`config.mk`:
```
export PLATFORM = asap7
export DESIGN_NAME = alu_src_b_stage_flat
export DESIGN_NICKNAME = d
export VERILOG_FILES = /design/src/rtl/alu_src_b_stage_if.sv /design/src/rtl/alu_src_b_stage.sv /design/src/flat_wrapper.sv
export SDC_FILE = /design/constraint.sdc
export NUM_CORES = 1
export LEC_CHECK = 0
export ABC_AREA = 1
export BUFFER_PORTS_ARGS = -buffer_cell BUFx4_ASAP7_75t_R
export CORE_UTILIZATION = 53
export CORNER = BC
export DETAILED_ROUTE_END_ITERATION = 12
export PLACE_DENSITY = 0.82
export SETUP_SLACK_MARGIN = 20.0
export SLEW_MARGIN = 25
export SYNTH_ARGS = -nofsm -noshare
export SYNTH_HDL_FRONTEND = slang
export SYNTH_SLANG_ARGS = --single-unit
```
`constraint.sdc`:
```
# times in ps, capacitances in fF
create_clock -name clk -period 465 [get_ports clk]
set_input_delay 93 -clock clk [delete_from_list [all_inputs] [get_ports clk]]
set_output_delay 93 -clock clk [all_outputs]
set_load 1 [all_outputs]
```
`src/rtl/alu_src_b_stage_if.sv`:
```
// ALU B-operand stage bus: control/datapath requests on one side,
// registered operand and status on the other.
interface alu_src_b_stage_if #(
    parameter int WIDTH = 32,
    parameter int IMM_W = 16
);
    logic [2:0]       ALUSrcB;
    logic             load;
    logic [WIDTH-1:0] B;
    logic [IMM_W-1:0] imm;
    logic [WIDTH-1:0] mem_data;
    logic             mem_valid;
    logic [WIDTH-1:0] data_out;
    logic             out_valid;
    logic             busy;
    logic             err;

    modport master (
        output ALUSrcB, load, B, imm, mem_data, mem_valid,
        input  data_out, out_valid, busy, err
    );

    modport slave (
        input  ALUSrcB, load, B, imm, mem_data, mem_valid,
        output data_out, out_valid, busy, err
    );
endinterface

```
`src/rtl/alu_src_b_stage.sv`:
```
// Registered ALU B-operand select with a bounded wait for memory-sourced
// operands; every output comes straight from a flop.
module alu_src_b_stage #(
    parameter int WIDTH       = 32,
    parameter int IMM_W       = 16,
    parameter int SHIFT       = 2,
    parameter int CONST_VAL   = 4,
    parameter int MEM_TIMEOUT = 15
) (
    input logic              clk,
    input logic              reset,
    alu_src_b_stage_if.slave bus
);
    localparam int CNT_W = (MEM_TIMEOUT > 0) ? $clog2(MEM_TIMEOUT + 1) : 1;

    typedef enum logic {
        IDLE,
        WAIT_MEM
    } state_t;

    typedef enum logic [2:0] {
        SEL_B     = 3'b000,
        SEL_CONST = 3'b001,
        SEL_SHIMM = 3'b010,
        SEL_SEXT  = 3'b011,
        SEL_MEM   = 3'b100
    } sel_t;

    state_t           r_state;
    logic [CNT_W-1:0] r_cnt;
    logic [WIDTH-1:0] r_data_out;
    logic             r_out_valid;
    logic             r_busy;
    logic             r_err;

    state_t           w_state_next;
    logic [CNT_W-1:0] w_cnt_next;
    logic [CNT_W-1:0] w_cnt_inc;
    logic [WIDTH-1:0] w_data_next;
    logic             w_out_valid_next;
    logic             w_busy_next;
    logic             w_err_next;

    logic [WIDTH-1:0] w_sext;
    logic [WIDTH-1:0] w_sext_shl;
    logic [WIDTH-1:0] w_const;
    logic [WIDTH-1:0] w_operand;
    logic             w_sel_legal;
    logic             w_sel_mem;

    assign w_sext     = {{(WIDTH - IMM_W){bus.imm[IMM_W-1]}}, bus.imm};
    assign w_sext_shl = w_sext << SHIFT;
    assign w_const    = WIDTH'(CONST_VAL);
    assign w_cnt_inc  = r_cnt + CNT_W'(1);

    // NOTE: every signal assigned in always_comb gets a default first, so no
    // path through the case leaves it unassigned and no latch is inferred.
    always_comb begin
        w_operand   = bus.B;
        w_sel_legal = 1'b1;
        w_sel_mem   = 1'b0;
        case (bus.ALUSrcB)
            SEL_B:     w_operand = bus.B;
            SEL_CONST: w_operand = w_const;
            SEL_SHIMM: w_operand = w_sext_shl;
            SEL_SEXT:  w_operand = w_sext;
            SEL_MEM:   w_sel_mem = 1'b1;
            default:   w_sel_legal = 1'b0;
        endcase
    end

    always_comb begin
        w_state_next     = r_state;
        w_cnt_next       = r_cnt;
        w_data_next      = r_data_out;
        w_out_valid_next = 1'b0;
        w_err_next       = 1'b0;
        case (r_state)
            IDLE: begin
                if (bus.load) begin
                    if (!w_sel_legal) begin
                        w_err_next = 1'b1;
                    end else if (w_sel_mem) begin
                        if (bus.mem_valid) begin
                            w_data_next      = bus.mem_data;
                            w_out_valid_next = 1'b1;
                        end else begin
                            w_state_next = WAIT_MEM;
                            w_cnt_next   = '0;
                        end
                    end else begin
                        w_data_next      = w_operand;
                        w_out_valid_next = 1'b1;
                    end
                end
            end
            WAIT_MEM: begin
                // mem_valid is checked first so it beats a timeout on the same edge
                if (bus.mem_valid) begin
                    w_data_next      = bus.mem_data;
                    w_out_valid_next = 1'b1;
                    w_state_next     = IDLE;
                    w_cnt_next       = '0;
                end else if ((MEM_TIMEOUT != 0) && (w_cnt_inc == CNT_W'(MEM_TIMEOUT))) begin
                    w_err_next   = 1'b1;
                    w_state_next = IDLE;
                    w_cnt_next   = '0;
                end else begin
                    w_cnt_next = w_cnt_inc;
                end
            end
            default: w_state_next = IDLE;
        endcase
    end

    assign w_busy_next = (w_state_next == WAIT_MEM);

    // NOTE: state flops use non-blocking assignments so every register samples
    // pre-edge values and simulation matches the synthesized flops.
    always_ff @(posedge clk or posedge reset) begin
        if (reset) begin
            r_state     <= IDLE;
            r_cnt       <= '0;
            r_data_out  <= '0;
            r_out_valid <= 1'b0;
            r_busy      <= 1'b0;
            r_err       <= 1'b0;
        end else begin
            r_state     <= w_state_next;
            r_cnt       <= w_cnt_next;
            r_data_out  <= w_data_next;
            r_out_valid <= w_out_valid_next;
            r_busy      <= w_busy_next;
            r_err       <= w_err_next;
        end
    end

    assign bus.data_out  = r_data_out;
    assign bus.out_valid = r_out_valid;
    assign bus.busy      = r_busy;
    assign bus.err       = r_err;
endmodule

```
`src/flat_wrapper.sv`:
```
// flat-port wrapper written by rule: the top's interface ports become plain ports
module alu_src_b_stage_flat 
#(
    parameter int WIDTH       = 32,
    parameter int IMM_W       = 16,
    parameter int SHIFT       = 2,
    parameter int CONST_VAL   = 4,
    parameter int MEM_TIMEOUT = 15
)
  (clk, reset, bus_ALUSrcB, bus_load, bus_B, bus_imm, bus_mem_data, bus_mem_valid, bus_data_out, bus_out_valid, bus_busy, bus_err);
  alu_src_b_stage_if #(.WIDTH(WIDTH), .IMM_W(IMM_W)) bus_i ();
  input logic clk;
  input logic reset;
  input wire logic [$bits(bus_i.ALUSrcB)-1:0] bus_ALUSrcB;
  input wire logic [$bits(bus_i.load)-1:0] bus_load;
  input wire logic [$bits(bus_i.B)-1:0] bus_B;
  input wire logic [$bits(bus_i.imm)-1:0] bus_imm;
  input wire logic [$bits(bus_i.mem_data)-1:0] bus_mem_data;
  input wire logic [$bits(bus_i.mem_valid)-1:0] bus_mem_valid;
  output wire logic [$bits(bus_i.data_out)-1:0] bus_data_out;
  output wire logic [$bits(bus_i.out_valid)-1:0] bus_out_valid;
  output wire logic [$bits(bus_i.busy)-1:0] bus_busy;
  output wire logic [$bits(bus_i.err)-1:0] bus_err;
  assign bus_i.ALUSrcB = bus_ALUSrcB;
  assign bus_i.load = bus_load;
  assign bus_i.B = bus_B;
  assign bus_i.imm = bus_imm;
  assign bus_i.mem_data = bus_mem_data;
  assign bus_i.mem_valid = bus_mem_valid;
  assign bus_data_out = bus_i.data_out;
  assign bus_out_valid = bus_i.out_valid;
  assign bus_busy = bus_i.busy;
  assign bus_err = bus_i.err;
  alu_src_b_stage #(.WIDTH(WIDTH), .IMM_W(IMM_W), .SHIFT(SHIFT), .CONST_VAL(CONST_VAL), .MEM_TIMEOUT(MEM_TIMEOUT)) u_core (.clk(clk), .reset(reset), .bus(bus_i));
endmodule
```
`asap7_excerpts/config.mk`:
```
# From asap7/config.mk (excerpt)
# A value set with ?= is a default, which the design's own settings replace.
export DONT_USE_CELLS          = *x1p*_ASAP7* *xp*_ASAP7*
export DONT_USE_CELLS          += SDF* ICG*
export PLACE_DENSITY ?= 0.60
export MIN_ROUTING_LAYER       ?= M2
export MIN_CLK_ROUTING_LAYER   ?= M4
export MAX_ROUTING_LAYER       ?= M7
```
`asap7_excerpts/tech.lef`:
```
# From asap7/lef/asap7_tech_1x_201209.lef (excerpt)
LAYER M2
  TYPE ROUTING ;
  DIRECTION HORIZONTAL ;
  WIDTH 0.018 ;
  PITCH 0.045 0.036 ;
END M2
LAYER M3
  TYPE ROUTING ;
  DIRECTION VERTICAL ;
  PITCH 0.036 ;
  WIDTH 0.018 ;
END M3
LAYER M4
  TYPE ROUTING ;
  DIRECTION HORIZONTAL ;
  PITCH 0.048 ;
  WIDTH 0.024 ;
END M4
LAYER M5
  TYPE ROUTING ;
  DIRECTION VERTICAL ;
  PITCH 0.048 ;
  WIDTH 0.024 ;
END M5
LAYER M6
  TYPE ROUTING ;
  DIRECTION HORIZONTAL ;
  PITCH 0.064 ;
  WIDTH 0.032 ;
END M6
LAYER M7
  TYPE ROUTING ;
  DIRECTION VERTICAL ;
  PITCH 0.064 ;
  WIDTH 0.032 ;
  TYPE ROUTING ;
  DIRECTION VERTICAL ;
END M7
# From asap7/lef/asap7sc7p5t_28_R_1x_220121a.lef (excerpt)
SITE asap7sc7p5t
  CLASS CORE ;
  SIZE 0.054 BY 0.270 ;
END asap7sc7p5t
```
`asap7_excerpts/setRC.tcl`:
```
# From asap7/setRC.tcl (excerpt)
# Resistance in kohm and capacitance in fF, per um of wire. Final timing uses extracted values instead.
set_layer_rc -layer M2 -resistance 4.62311E-02 -capacitance 1.84542E-01
set_layer_rc -layer M3 -resistance 3.63251E-02 -capacitance 1.53955E-01
set_layer_rc -layer M4 -resistance 2.03083E-02 -capacitance 1.89434E-01
set_layer_rc -layer M5 -resistance 1.93005E-02 -capacitance 1.71593E-01
set_layer_rc -layer M6 -resistance 1.18619E-02 -capacitance 1.76146E-01
set_layer_rc -layer M7 -resistance 1.25311E-02 -capacitance 1.47030E-01
set_wire_rc -signal -resistance 3.23151E-02 -capacitance 1.73323E-01
set_wire_rc -clock -resistance 5.13971E-02 -capacitance 1.44549E-01
```
`asap7_excerpts/cells.lib`:
```
/* Parts of the Liberty data used for synthesis and timing (excerpt, values as in the source).
   Cells: for some kinds of gate, the type with the most instances after synthesis (run 1). Some
   cells of the worst setup path after layout (run 1) are included. Some of that path's arcs have
   their delay table, in full. The other tables are samples, cut to their first index points. All
   files have the units and conditions of the first. Other cells, attributes and tables are omitted.
   */
/* asap7/lib/NLDM/asap7sc7p5t_INVBUF_RVT_FF_nldm_220122.lib.gz */
library (asap7sc7p5t_INVBUF_RVT_FF_nldm_211120) {
  delay_model : table_lookup;
  capacitive_load_unit (1,ff);
  leakage_power_unit : "1pW";
  time_unit : "1ps";
  voltage_unit : "1V";
  input_threshold_pct_fall : 50;
  input_threshold_pct_rise : 50;
  nom_temperature : 0;
  nom_voltage : 0.77;
  output_threshold_pct_fall : 50;
  output_threshold_pct_rise : 50;
  slew_lower_threshold_pct_fall : 10;
  slew_lower_threshold_pct_rise : 10;
  slew_upper_threshold_pct_fall : 90;
  slew_upper_threshold_pct_rise : 90;
  operating_conditions (PVT_0P77V_0C) {
    process : 1;
    temperature : 0;
    voltage : 0.77;
  }
  lu_table_template (delay_template_7x7_x1) {
    variable_1 : input_net_transition;
    variable_2 : total_output_net_capacitance;
  }
  cell (INVx1_ASAP7_75t_R) {
    area : 0.04374;
    leakage_power () {
      value : 32.6162;
    }
    pin (Y) {
      direction : output;
      function : "!A";
      max_capacitance : 46.08;
    }
    pin (A) {
      direction : input;
      capacitance : 0.683716;
    }
  }
  cell (INVx2_ASAP7_75t_R) {
    area : 0.05832;
    pin (Y) {
      direction : output;
      function : "!A";
      max_capacitance : 92.16;
      timing () {
        related_pin : "A";
        timing_sense : negative_unate;
        timing_type : combinational;
        cell_fall (delay_template_7x7_x1) {
          index_1 ("5, 10, 20, 40, 80, 160, 320");
          index_2 ("1.44, 2.88, 5.76, 11.52, 23.04, 46.08, 92.16");
          values ( \
            "4.47426, 6.20442, 9.5891, 16.3103, 29.6125, 56.3383, 109.688", \
            "5.5889, 7.70026, 11.1566, 17.8942, 31.1912, 57.9566, 111.218", \
            "7.02784, 9.84565, 14.151, 21.0103, 34.3626, 60.9401, 114.352", \
            "8.81972, 12.6278, 18.3764, 26.9845, 40.8532, 67.3162, 120.692", \
            "10.8972, 15.9492, 23.5895, 35.3561, 52.8341, 80.2448, 133.61", \
            "13.0908, 19.7824, 30.0078, 45.5245, 69.041, 104.484, 160.105", \
            "14.6247, 23.7224, 37.5652, 58.4144, 90.0868, 136.842, 207.862" \
          );
        }
      }
    }
    pin (A) {
      direction : input;
      capacitance : 1.32045;
    }
  }
}
/* asap7/lib/NLDM/asap7sc7p5t_OA_RVT_FF_nldm_211120.lib.gz */
library (asap7sc7p5t_OA_RVT_FF_nldm_211120) {
  power_lut_template (power_template_7x7_x1) {
    variable_1 : input_transition_time;
    variable_2 : total_output_net_capacitance;
  }
  cell (OAI21x1_ASAP7_75t_R) {
    area : 0.11664;
    leakage_power () {
      value : 91.5746;
    }
    pin (Y) {
      direction : output;
      function : "(!A1 * !A2) + (!B)";
      max_capacitance : 46.08;
      internal_power () {
        related_pin : "B";
        when : "(!A1 * A2)";
        rise_power (power_template_7x7_x1) {
          index_1 ("5, 10");
          index_2 ("0.72, 1.44, 2.88");
          values ( \
            "0.448331, 0.457, 0.469057", \
            "0.437945, 0.443176, 0.454229" \
          );
        }
      }
    }
    pin (A1) {
      direction : input;
      capacitance : 1.23921;
    }
    pin (A2) {
      direction : input;
      capacitance : 1.07892;
    }
    pin (B) {
      direction : input;
      capacitance : 1.37889;
    }
  }
}
/* asap7/lib/NLDM/asap7sc7p5t_SIMPLE_RVT_FF_nldm_211120.lib.gz */
library (asap7sc7p5t_SIMPLE_RVT_FF_nldm_250407) {
  lu_table_template (delay_template_7x7) {
    variable_1 : input_net_transition;
    variable_2 : total_output_net_capacitance;
  }
  cell (NAND2x1_ASAP7_75t_R) {
    area : 0.08748;
    cell_leakage_power : 73.0228;
    leakage_power () {
      value : 73.0228;
    }
    pin (Y) {
      direction : output;
      function : "(!A) + (!B)";
      max_capacitance : 46.08;
    }
    pin (A) {
      direction : input;
      capacitance : 1.07898;
    }
    pin (B) {
      direction : input;
      capacitance : 1.08055;
    }
  }
  cell (NOR2x1_ASAP7_75t_R) {
    area : 0.08748;
    pin (Y) {
      direction : output;
      function : "(!A * !B)";
      max_capacitance : 46.08;
      timing () {
        related_pin : "B";
        timing_sense : negative_unate;
        timing_type : combinational;
        cell_fall (delay_template_7x7) {
          index_1 ("5, 10, 20, 40, 80, 160, 320");
          index_2 ("0.72, 1.44, 2.88, 5.76, 11.52, 23.04, 46.08");
          values ( \
            "5.76459, 7.58798, 11.061, 17.8188, 31.1867, 57.8425, 111.108", \
            "7.09374, 9.07232, 12.5792, 19.3799, 32.7821, 59.4597, 112.744", \
            "8.81029, 11.4265, 15.6103, 22.5113, 35.9617, 62.696, 115.993", \
            "11.1162, 14.5169, 20.0074, 28.5541, 42.3803, 69.1332, 122.453", \
            "14.1667, 18.6409, 25.8586, 37.1815, 54.4579, 82.1005, 135.469", \
            "18.2503, 24.149, 33.5791, 48.4299, 71.3225, 106.142, 161.47", \
            "23.5388, 31.4111, 43.8414, 63.4648, 93.5587, 139.744, 209.659" \
          );
        }
      }
    }
    pin (A) {
      direction : input;
      capacitance : 1.08944;
    }
    pin (B) {
      direction : input;
      capacitance : 1.10419;
    }
  }
}
```
======== Cells and area after synthesis (run 1), for the excerpt's cell types ========
instances and area
  cell              number  area (µm²)
  OAI21x1           94      10.964
  NAND2x1           71      6.211
  INVx1             61      2.668
  NOR2x1            26      2.274
  INVx2             3       0.175
  other types (18)  151     26.579
  all cells         406     48.872

======== Worst setup path after layout (run 1), arc by arc ========
Loads are pin plus wire capacitance. Wire resistance can move a delay away from a plain table lookup.
launch
  path type ............................... input to register
  arrival at the input port ............... 93.0 ps
arc by arc
  cell     pins   transitions  input wire delay (ps)  slew at the input (ps)  load capacitance (fF)  cell delay (ps)  arrival at the output (ps)
  BUFx4    A->Y   fall->fall   0.1                    0.2                     6.80                   20.6             113.7
  NOR2x2   B->Y   fall->rise   0.5                    14.6                    34.26                  48.1             162.2
  NOR2x1   B->Y   rise->fall   1.6                    111.5                   1.87                   23.1             187.0
  OAI21x1  A2->Y  fall->rise   0.2                    29.6                    16.85                  52.2             239.3
  INVx2    A->Y   rise->fall   3.2                    109.2                   38.52                  74.3             316.9
  NAND2x1  B->Y   fall->rise   11.7                   129.2                   1.55                   29.3             357.8
  OAI21x1  B->Y   rise->fall   0.2                    33.1                    0.76                   11.4             369.4
at the end point
  data arrival time ....................... 369.5 ps
  required time ........................... 500.6 ps
  slack ................................... 131.1 ps

==> out/results.txt, run 1 <==
Status -> finished, final reports clean
Crit. End Element -> flop
Largest net degree at the start of global routing -> 37
Final wirelength -> 1.104 mm
M4 Resource Use GR -> 3.991%
Post-route ant nets -> 0
Worst reg2reg endpoint -> u_core.bus.data_out[20]$_DFFE_PP0P_
Clock Path Buffers -> 2
Count of pins over their slew limit -> 0
Antenna diodes -> 0
M2 usage -> 19.89%
Hold bufs inserted after CTS -> 0
Mapped cell area -> 48.87 um^2
Layout cell share with drive strength beyond 1 -> 31.69%
Crit path required time -> 501 ps
Gr ovfl total -> 0
HP Start -> u_core.r_cnt[3]$_DFFE_PP0P_
Leak pwr -> 32.50 nW
Buffers on Ports -> 121
DPL Wire Length -> 904.6 um
RSZ-0062 raised after global routing -> false
Simple-gate share of the synthesized area -> 19.51%
# IOs -> 122
Final setup TNS -> 0 ps
Worst r2r src -> u_core.r_state$_DFF_PP0_
Synth Register Bits -> 39
P&R area growth vs syn -> 30.64%
Worst-path cell chain -> BUFx4 -> NOR2x2 -> NOR2x1 -> OAI21x1 -> INVx2 -> NAND2x1 -> OAI21x1
Root buffer cell -> BUFx2
Period utilization -> 71.81%
CP top delay family -> simple AND/OR/NAND/NOR gates
Worst R2R Path Depth -> 7
Worst path buffer plus inverter count -> 2
Drt via density -> 6.331
Setup bufs post-CTS -> 0
Initial DRC count -> 52
Clock sinks -> 39
Worst Hold Class -> reg2reg
Final core occ -> 70.69%
Router iterations before antenna repair -> 3
Total of max-cap violations -> 0
Slew HR -> 56.27%
Fill cells -> 522
Clk Latency, worst-skew pair -> 40 ps
Crit path largest cell delay -> 74 ps
Cells after Synth -> 406
Core ar. -> 90.32 um^2
GPL Wtd Cong -> 0.5499
CTS clock-pin slew for the worst setup and hold paths -> 29 ps
Complex-gate fraction of the synthesized area -> 38.42%
CTS tree -> done
Adder-Cell Fraction of Synth Area -> 0%
DRC viols -> 0
Max Clock Skew -> 3.570 ps
Arr. time, crit path -> 369 ps
Gates resized, CTS repair -> 0
XOR/XNOR Fraction of Synth Area -> 0.9845%
Worst hold path stage count -> 1
Largest family of logic cells by synthesized area -> compound AO/OA/AOI/OAI gates
DIE AREA -> 134.6 um^2
Worst hold endpoint -> u_core.r_cnt[3]$_DFFE_PP0P_
Crit path max-delay cell type -> INVx2
Rows -> 35
Vias in the first global route -> 3947
PwrDens -> 7089 nW/um^2
Starting Density -> 54.11%
Worst Max-Slew Pin Slew -> 139.9 ps
Max Fclk -> 2.995 GHz
GRT Max-Usage Layer -> M3
Setup-failing EPs final -> 0
GRT Total Usage -> 10.23%
Register area share after synthesis -> 30.25%
Total Power -> 452.6 uW
Peak supply drop -> 2506 uV
M3 Track Usage GR -> 22.11%
Ys Warns -> 1
Vias -> 3919
Wirelength per Cell -> 1.784 um
Syn Area/Cell -> 0.1204 um^2
Height of the chip -> 11.60 um
Most used cell, CP -> OAI21x1
Yosys cell types -> 23
Die X -> 11.60 um
CTS buffer count -> 5
Min Clock Period, post-route -> 333.9 ps
Htree depth -> 2
Crit path kind -> in2reg
Final number of hold-violating endpoints -> 0
Setup crit start kind -> primary input
First-pass GRT wire length -> 1.812 mm
Crit path max fanout -> 34
Final Net Count -> 635
Reg-to-reg slack, setup -> 212 ps
==> sequential cells by signal (all words and copies together) (netlist names) <==
name and flops:
u_core.r_state 1, u_core.bus.out_valid 1, u_core.r_cnt 4, u_core.bus.err 1, u_core.bus.data_out 32
==> final cells by class <==
| type | count | area, um^2 | share of cell area, % |
|---|---|---|---|
| clock buffers | 6 | 0.5395 | 0.8449 |
| clock inverters | 2 | 0.1750 | 0.2740 |
| inverters | 64 | 2.843 | 4.453 |
| multi-input cells | 273 | 28.80 | 45.10 |
| flip-flops and latches | 39 | 14.78 | 23.16 |
| well taps | 70 | 2.041 | 3.197 |
| tie cells | 39 | 1.706 | 2.672 |
| repair buffers | 126 | 12.96 | 20.30 |
==> power by group <==
group | switching (mW) | internal, mW
registers | 0.0157 | 0.139
clock network | 0.0456 | 0.0274
logic | 0.115 | 0.111
total | 0.176 | 0.277
==> cells in the mapped netlist, drive strengths merged <==
cell type	n	area, um^2
OAI21	94	10.96
NAND2	72	6.357
INV	64	2.843
DFFASRHQN	39	14.78
AOI21	33	3.849
OA21	32	3.266
BUF	29	2.406
NOR2	27	2.420
AO21	3	0.2624
OAI22	3	0.4374
AND3	2	0.1750
NOR3	2	0.3208
XOR2	2	0.3208
NAND3	1	0.1604
OR4	1	0.1021
TIEHI	1	0.04374
XNOR2	1	0.1604
==> per-layer routing <==
layer | up-vias | routed length (um)
M3 | 241 | 564
M6 | 0 | 0
M2 | 2057 | 345
M1 | 1543 | -
M7 | - | 0
M4 | 78 | 122
M5 | 0 | 72
==> layout by cell type (no fill, tap or decap), drive strengths merged <==
| master | instances |
|---|---|
| INV | 66 |
| AND3 | 2 |
| XOR2 | 2 |
| AO21 | 3 |
| NOR2 | 27 |
| AOI21 | 33 |
| OAI22 | 3 |
| NAND3 | 1 |
| NAND2 | 72 |
| DFFASRHQN | 39 |
| OA21 | 32 |
| OR4 | 1 |
| OAI21 | 94 |
| XNOR2 | 1 |
| BUF | 132 |
| NOR3 | 2 |
| TIEHI | 39 |
==> cell families (layout without fill, tap and decap cells) <==
| kind of cell | count (synthesis) | count (layout) |
|---|---|---|
| simple gates | 105 | 105 |
| compound gates | 165 | 165 |
| flops | 39 | 39 |
| buf+inv | 93 | 198 |
| xor+xnor | 3 | 3 |
| other cells | 1 | 39 |
==> worst max path at each step <==
stage / from / cells past startpoint / end
after CTS: bus_ALUSrcB[0] / 7 / u_core.bus.data_out[23]$_DFFE_PP0P_
final: bus_ALUSrcB[0] / 7 / u_core.bus.data_out[30]$_DFFE_PP0P_
after global routing: bus_ALUSrcB[0] / 7 / u_core.bus.data_out[20]$_DFFE_PP0P_
after global placement: bus_ALUSrcB[0] / 7 / u_core.bus.data_out[30]$_DFFE_PP0P_
after floorplan: bus_ALUSrcB[2] / 7 / u_core.bus.data_out[3]$_DFFE_PP0P_
after detailed placement: bus_ALUSrcB[0] / 7 / u_core.bus.data_out[23]$_DFFE_PP0P_
==> through the flow <==
step	cell area [um^2]	std cells	setup slack [ps]	hold slack, ps
after global placement	62.78	609	98.54	41.67
after global routing	63.85	619	127.6	43.96
after detailed placement	63.13	611	93.77	42.35
after floorplan	50.53	444	236.4	39.86
final	63.85	619	131.1	42.42
after CTS	63.85	619	137.9	42.89
Power figures use the tool's default switching activity.
==> inputs of run 2 (changes only) <==
Clock period 465 ps to 310 ps, I/O delays scaled along.
==> run 2 against run 1 <==
Sequential share of layout area is 0.13 points lower. Routed wire length shrank 0.45%. Clock skew is 0.67 ps higher. Flip-flop and latch count is the same. Hold slack gained 0.56 ps. Combinational power grew 50%. Final area grew 0.57%.
==> out/results.txt, run 2 (same netlist as run 1, synthesis figures left out) <==
Status -> finished, final reports clean
Crit. End Element -> flop
Final Net Count -> 639
Gates resized, CTS repair -> 0
Crit path kind -> reg2reg
Clock Path Buffers -> 2
PwrDens -> 10830 nW/um^2
Height of the chip -> 11.60 um
Worst-path cell chain -> INVx2 -> AOI21x1 -> INVx1 -> BUFx6f -> NAND2x1 -> OAI21x1 -> OAI21x1
Final setup TNS -> 0 ps
Period utilization -> 71.07%
Vias -> 3975
Min Clock Period, post-route -> 220.3 ps
CTS buffer count -> 5
Max Fclk -> 4.539 GHz
Wirelength per Cell -> 1.764 um
Largest net degree at the start of global routing -> 37
Vias in the first global route -> 3988
Layout cell share with drive strength beyond 1 -> 32.19%
Antenna diodes -> 0
Reg-to-reg slack, setup -> 90 ps
# IOs -> 122
Buffers on Ports -> 121
Htree depth -> 2
Drt via density -> 6.380
Root buffer cell -> BUFx2
Setup crit start kind -> flop
Rows -> 35
Final number of hold-violating endpoints -> 0
Starting Density -> 54.11%
Setup-failing EPs final -> 0
CP startpoint -> u_core.r_state$_DFF_PP0_
Crit path largest cell delay -> 62 ps
DRC viols -> 0
Slew HR -> 59.17%
Clock share of power -> 18.2%
Gr ovfl total -> 0
Internal -> 434.1 uW
Peak supply drop -> 3667 uV
Hold bufs inserted after CTS -> 0
DPL Wire Length -> 880.9 um
Worst setup margin -> 89.70 ps
Total of max-cap violations -> 0
Net switching fraction of the power -> 37.57%
Setup bufs post-CTS -> 0
GPL Wtd Cong -> 0.5412
Commonest non-fill, non-tap cell in the layout -> BUFx4
Critical path endpoint -> u_core.bus.data_out[30]$_DFFE_PP0P_
DIE AREA -> 134.6 um^2
CP Depth -> 7
Worst Max-Slew Pin Slew -> 130.7 ps
Worst hold path stage count -> 1
Worst r2r src -> u_core.r_state$_DFF_PP0_
CP top delay family -> buffers and inverters
Max Clock Skew -> 4.242 ps
RSZ-0062 raised after global routing -> false
Crit path max-delay cell type -> DFFASRHQNx1
Register share of total power -> 33.3%
Count of pins over their slew limit -> 0
First-pass GRT wire length -> 1.830 mm
Clock sinks -> 39
Leak pwr -> 32.91 nW
P&R area growth vs syn -> 31.38%
CTS tree -> done
Pre-CTS WS -> 63.38 ps
Number of flip-flops in the largest register -> 32
Die X -> 11.60 um
Worst reg2reg endpoint -> u_core.bus.data_out[30]$_DFFE_PP0P_
Clk Latency, worst-skew pair -> 41 ps
Final wirelength -> 1.099 mm
GRT Total Usage -> 10.34%
Core ar. -> 90.32 um^2
Crit path required time -> 337 ps
Post-route ant nets -> 0
Initial DRC count -> 99
Worst Hold Class -> reg2reg
Worst path buffer plus inverter count -> 3
Worst R2R Path Depth -> 7
Router iterations before antenna repair -> 2
Most used cell, CP -> OAI21x1
CTS clock-pin slew for the worst setup and hold paths -> 30 ps
Most frequent cells in the layout -> BUFx4 (121), OAI21x1 (94), NAND2x1 (71)
Psw -> 261.3 uW
Comb pwr share -> 48.5%
Arr. time, crit path -> 247 ps
Crit path max fanout -> 21
==> run 2: cell types whose count changed in the layout (fill, tap and decap cells not counted) <==
cell	before	now
BUFx3	3	8
BUFx10	1	0
BUFx12	0	1
INVx5	1	0
==> run 2: metal layers <==
metal  GRT usage [%]  part of all wire (%)  wire length (um)  vias up
M3             21.88                    50               551      262
M6                 0                     0                 0        0
M5             3.092                   5.6                61        0
M7                 0                     0                 0        -
M1                 -                     -                 -     1551
M4             4.700                    12               131       73
M2             20.81                    32               354     2089
==> run 2: worst min-delay path by stage <==
stage / start / end
after floorplan: u_core.r_cnt[3]$_DFFE_PP0P_ / u_core.r_cnt[3]$_DFFE_PP0P_
after global placement: u_core.r_cnt[3]$_DFFE_PP0P_ / u_core.r_cnt[3]$_DFFE_PP0P_
after global routing: u_core.r_cnt[3]$_DFFE_PP0P_ / u_core.r_cnt[3]$_DFFE_PP0P_
final: u_core.r_cnt[3]$_DFFE_PP0P_ / u_core.r_cnt[3]$_DFFE_PP0P_
after detailed placement: u_core.r_cnt[3]$_DFFE_PP0P_ / u_core.r_cnt[3]$_DFFE_PP0P_
after CTS: u_core.r_cnt[3]$_DFFE_PP0P_ / u_core.r_cnt[3]$_DFFE_PP0P_
==> run 2: power groups by stage <==
stage / registers, mW / clock network (mW) / logic [mW]
final: 0.231 / 0.127 / 0.337
after global routing: 0.234 / 0.133 / 0.353
after CTS: 0.231 / 0.127 / 0.339
after detailed placement: 0.236 / 0 / 0.339
after global placement: 0.235 / 0 / 0.335
after floorplan: 0.230 / 0 / 0.229
==> run 2: worst register-to-register path, delay by kind of cell (launching register included) <==
family                 cells  stage delay [ps]
AOI/OAI and AO/OA          3               37
buffers and inverters      3               91
and+or+nand+nor            1               19
DFF                        1               62
==> run 2: cell type report <==
cell class | count | area, um^2
Multi-Input combinational cell | 273 | 28.80
Fill cell | 525 | 26.11
Sequential cell | 39 | 14.78
Timing Repair Buffer | 130 | 13.19
Inverter | 64 | 2.843
Tap cell | 70 | 2.041
Tie cell | 39 | 1.706
Clock buffer | 7 | 0.7727
Clock inverter | 1 | 0.07290
==> run 2: stage by stage <==
stage	util, %	instances	power (mW)	hold WS, ps	cell area [um^2]
after global placement	70.15	615	0.5706	41.57	63.36
after floorplan	-	444	0.4593	39.86	50.53
after global routing	71.09	623	0.7202	44.86	64.21
after CTS	71.09	623	0.6977	42.54	64.21
final	71.09	623	0.6954	42.98	64.21
after detailed placement	70.15	615	0.5747	41.90	63.36
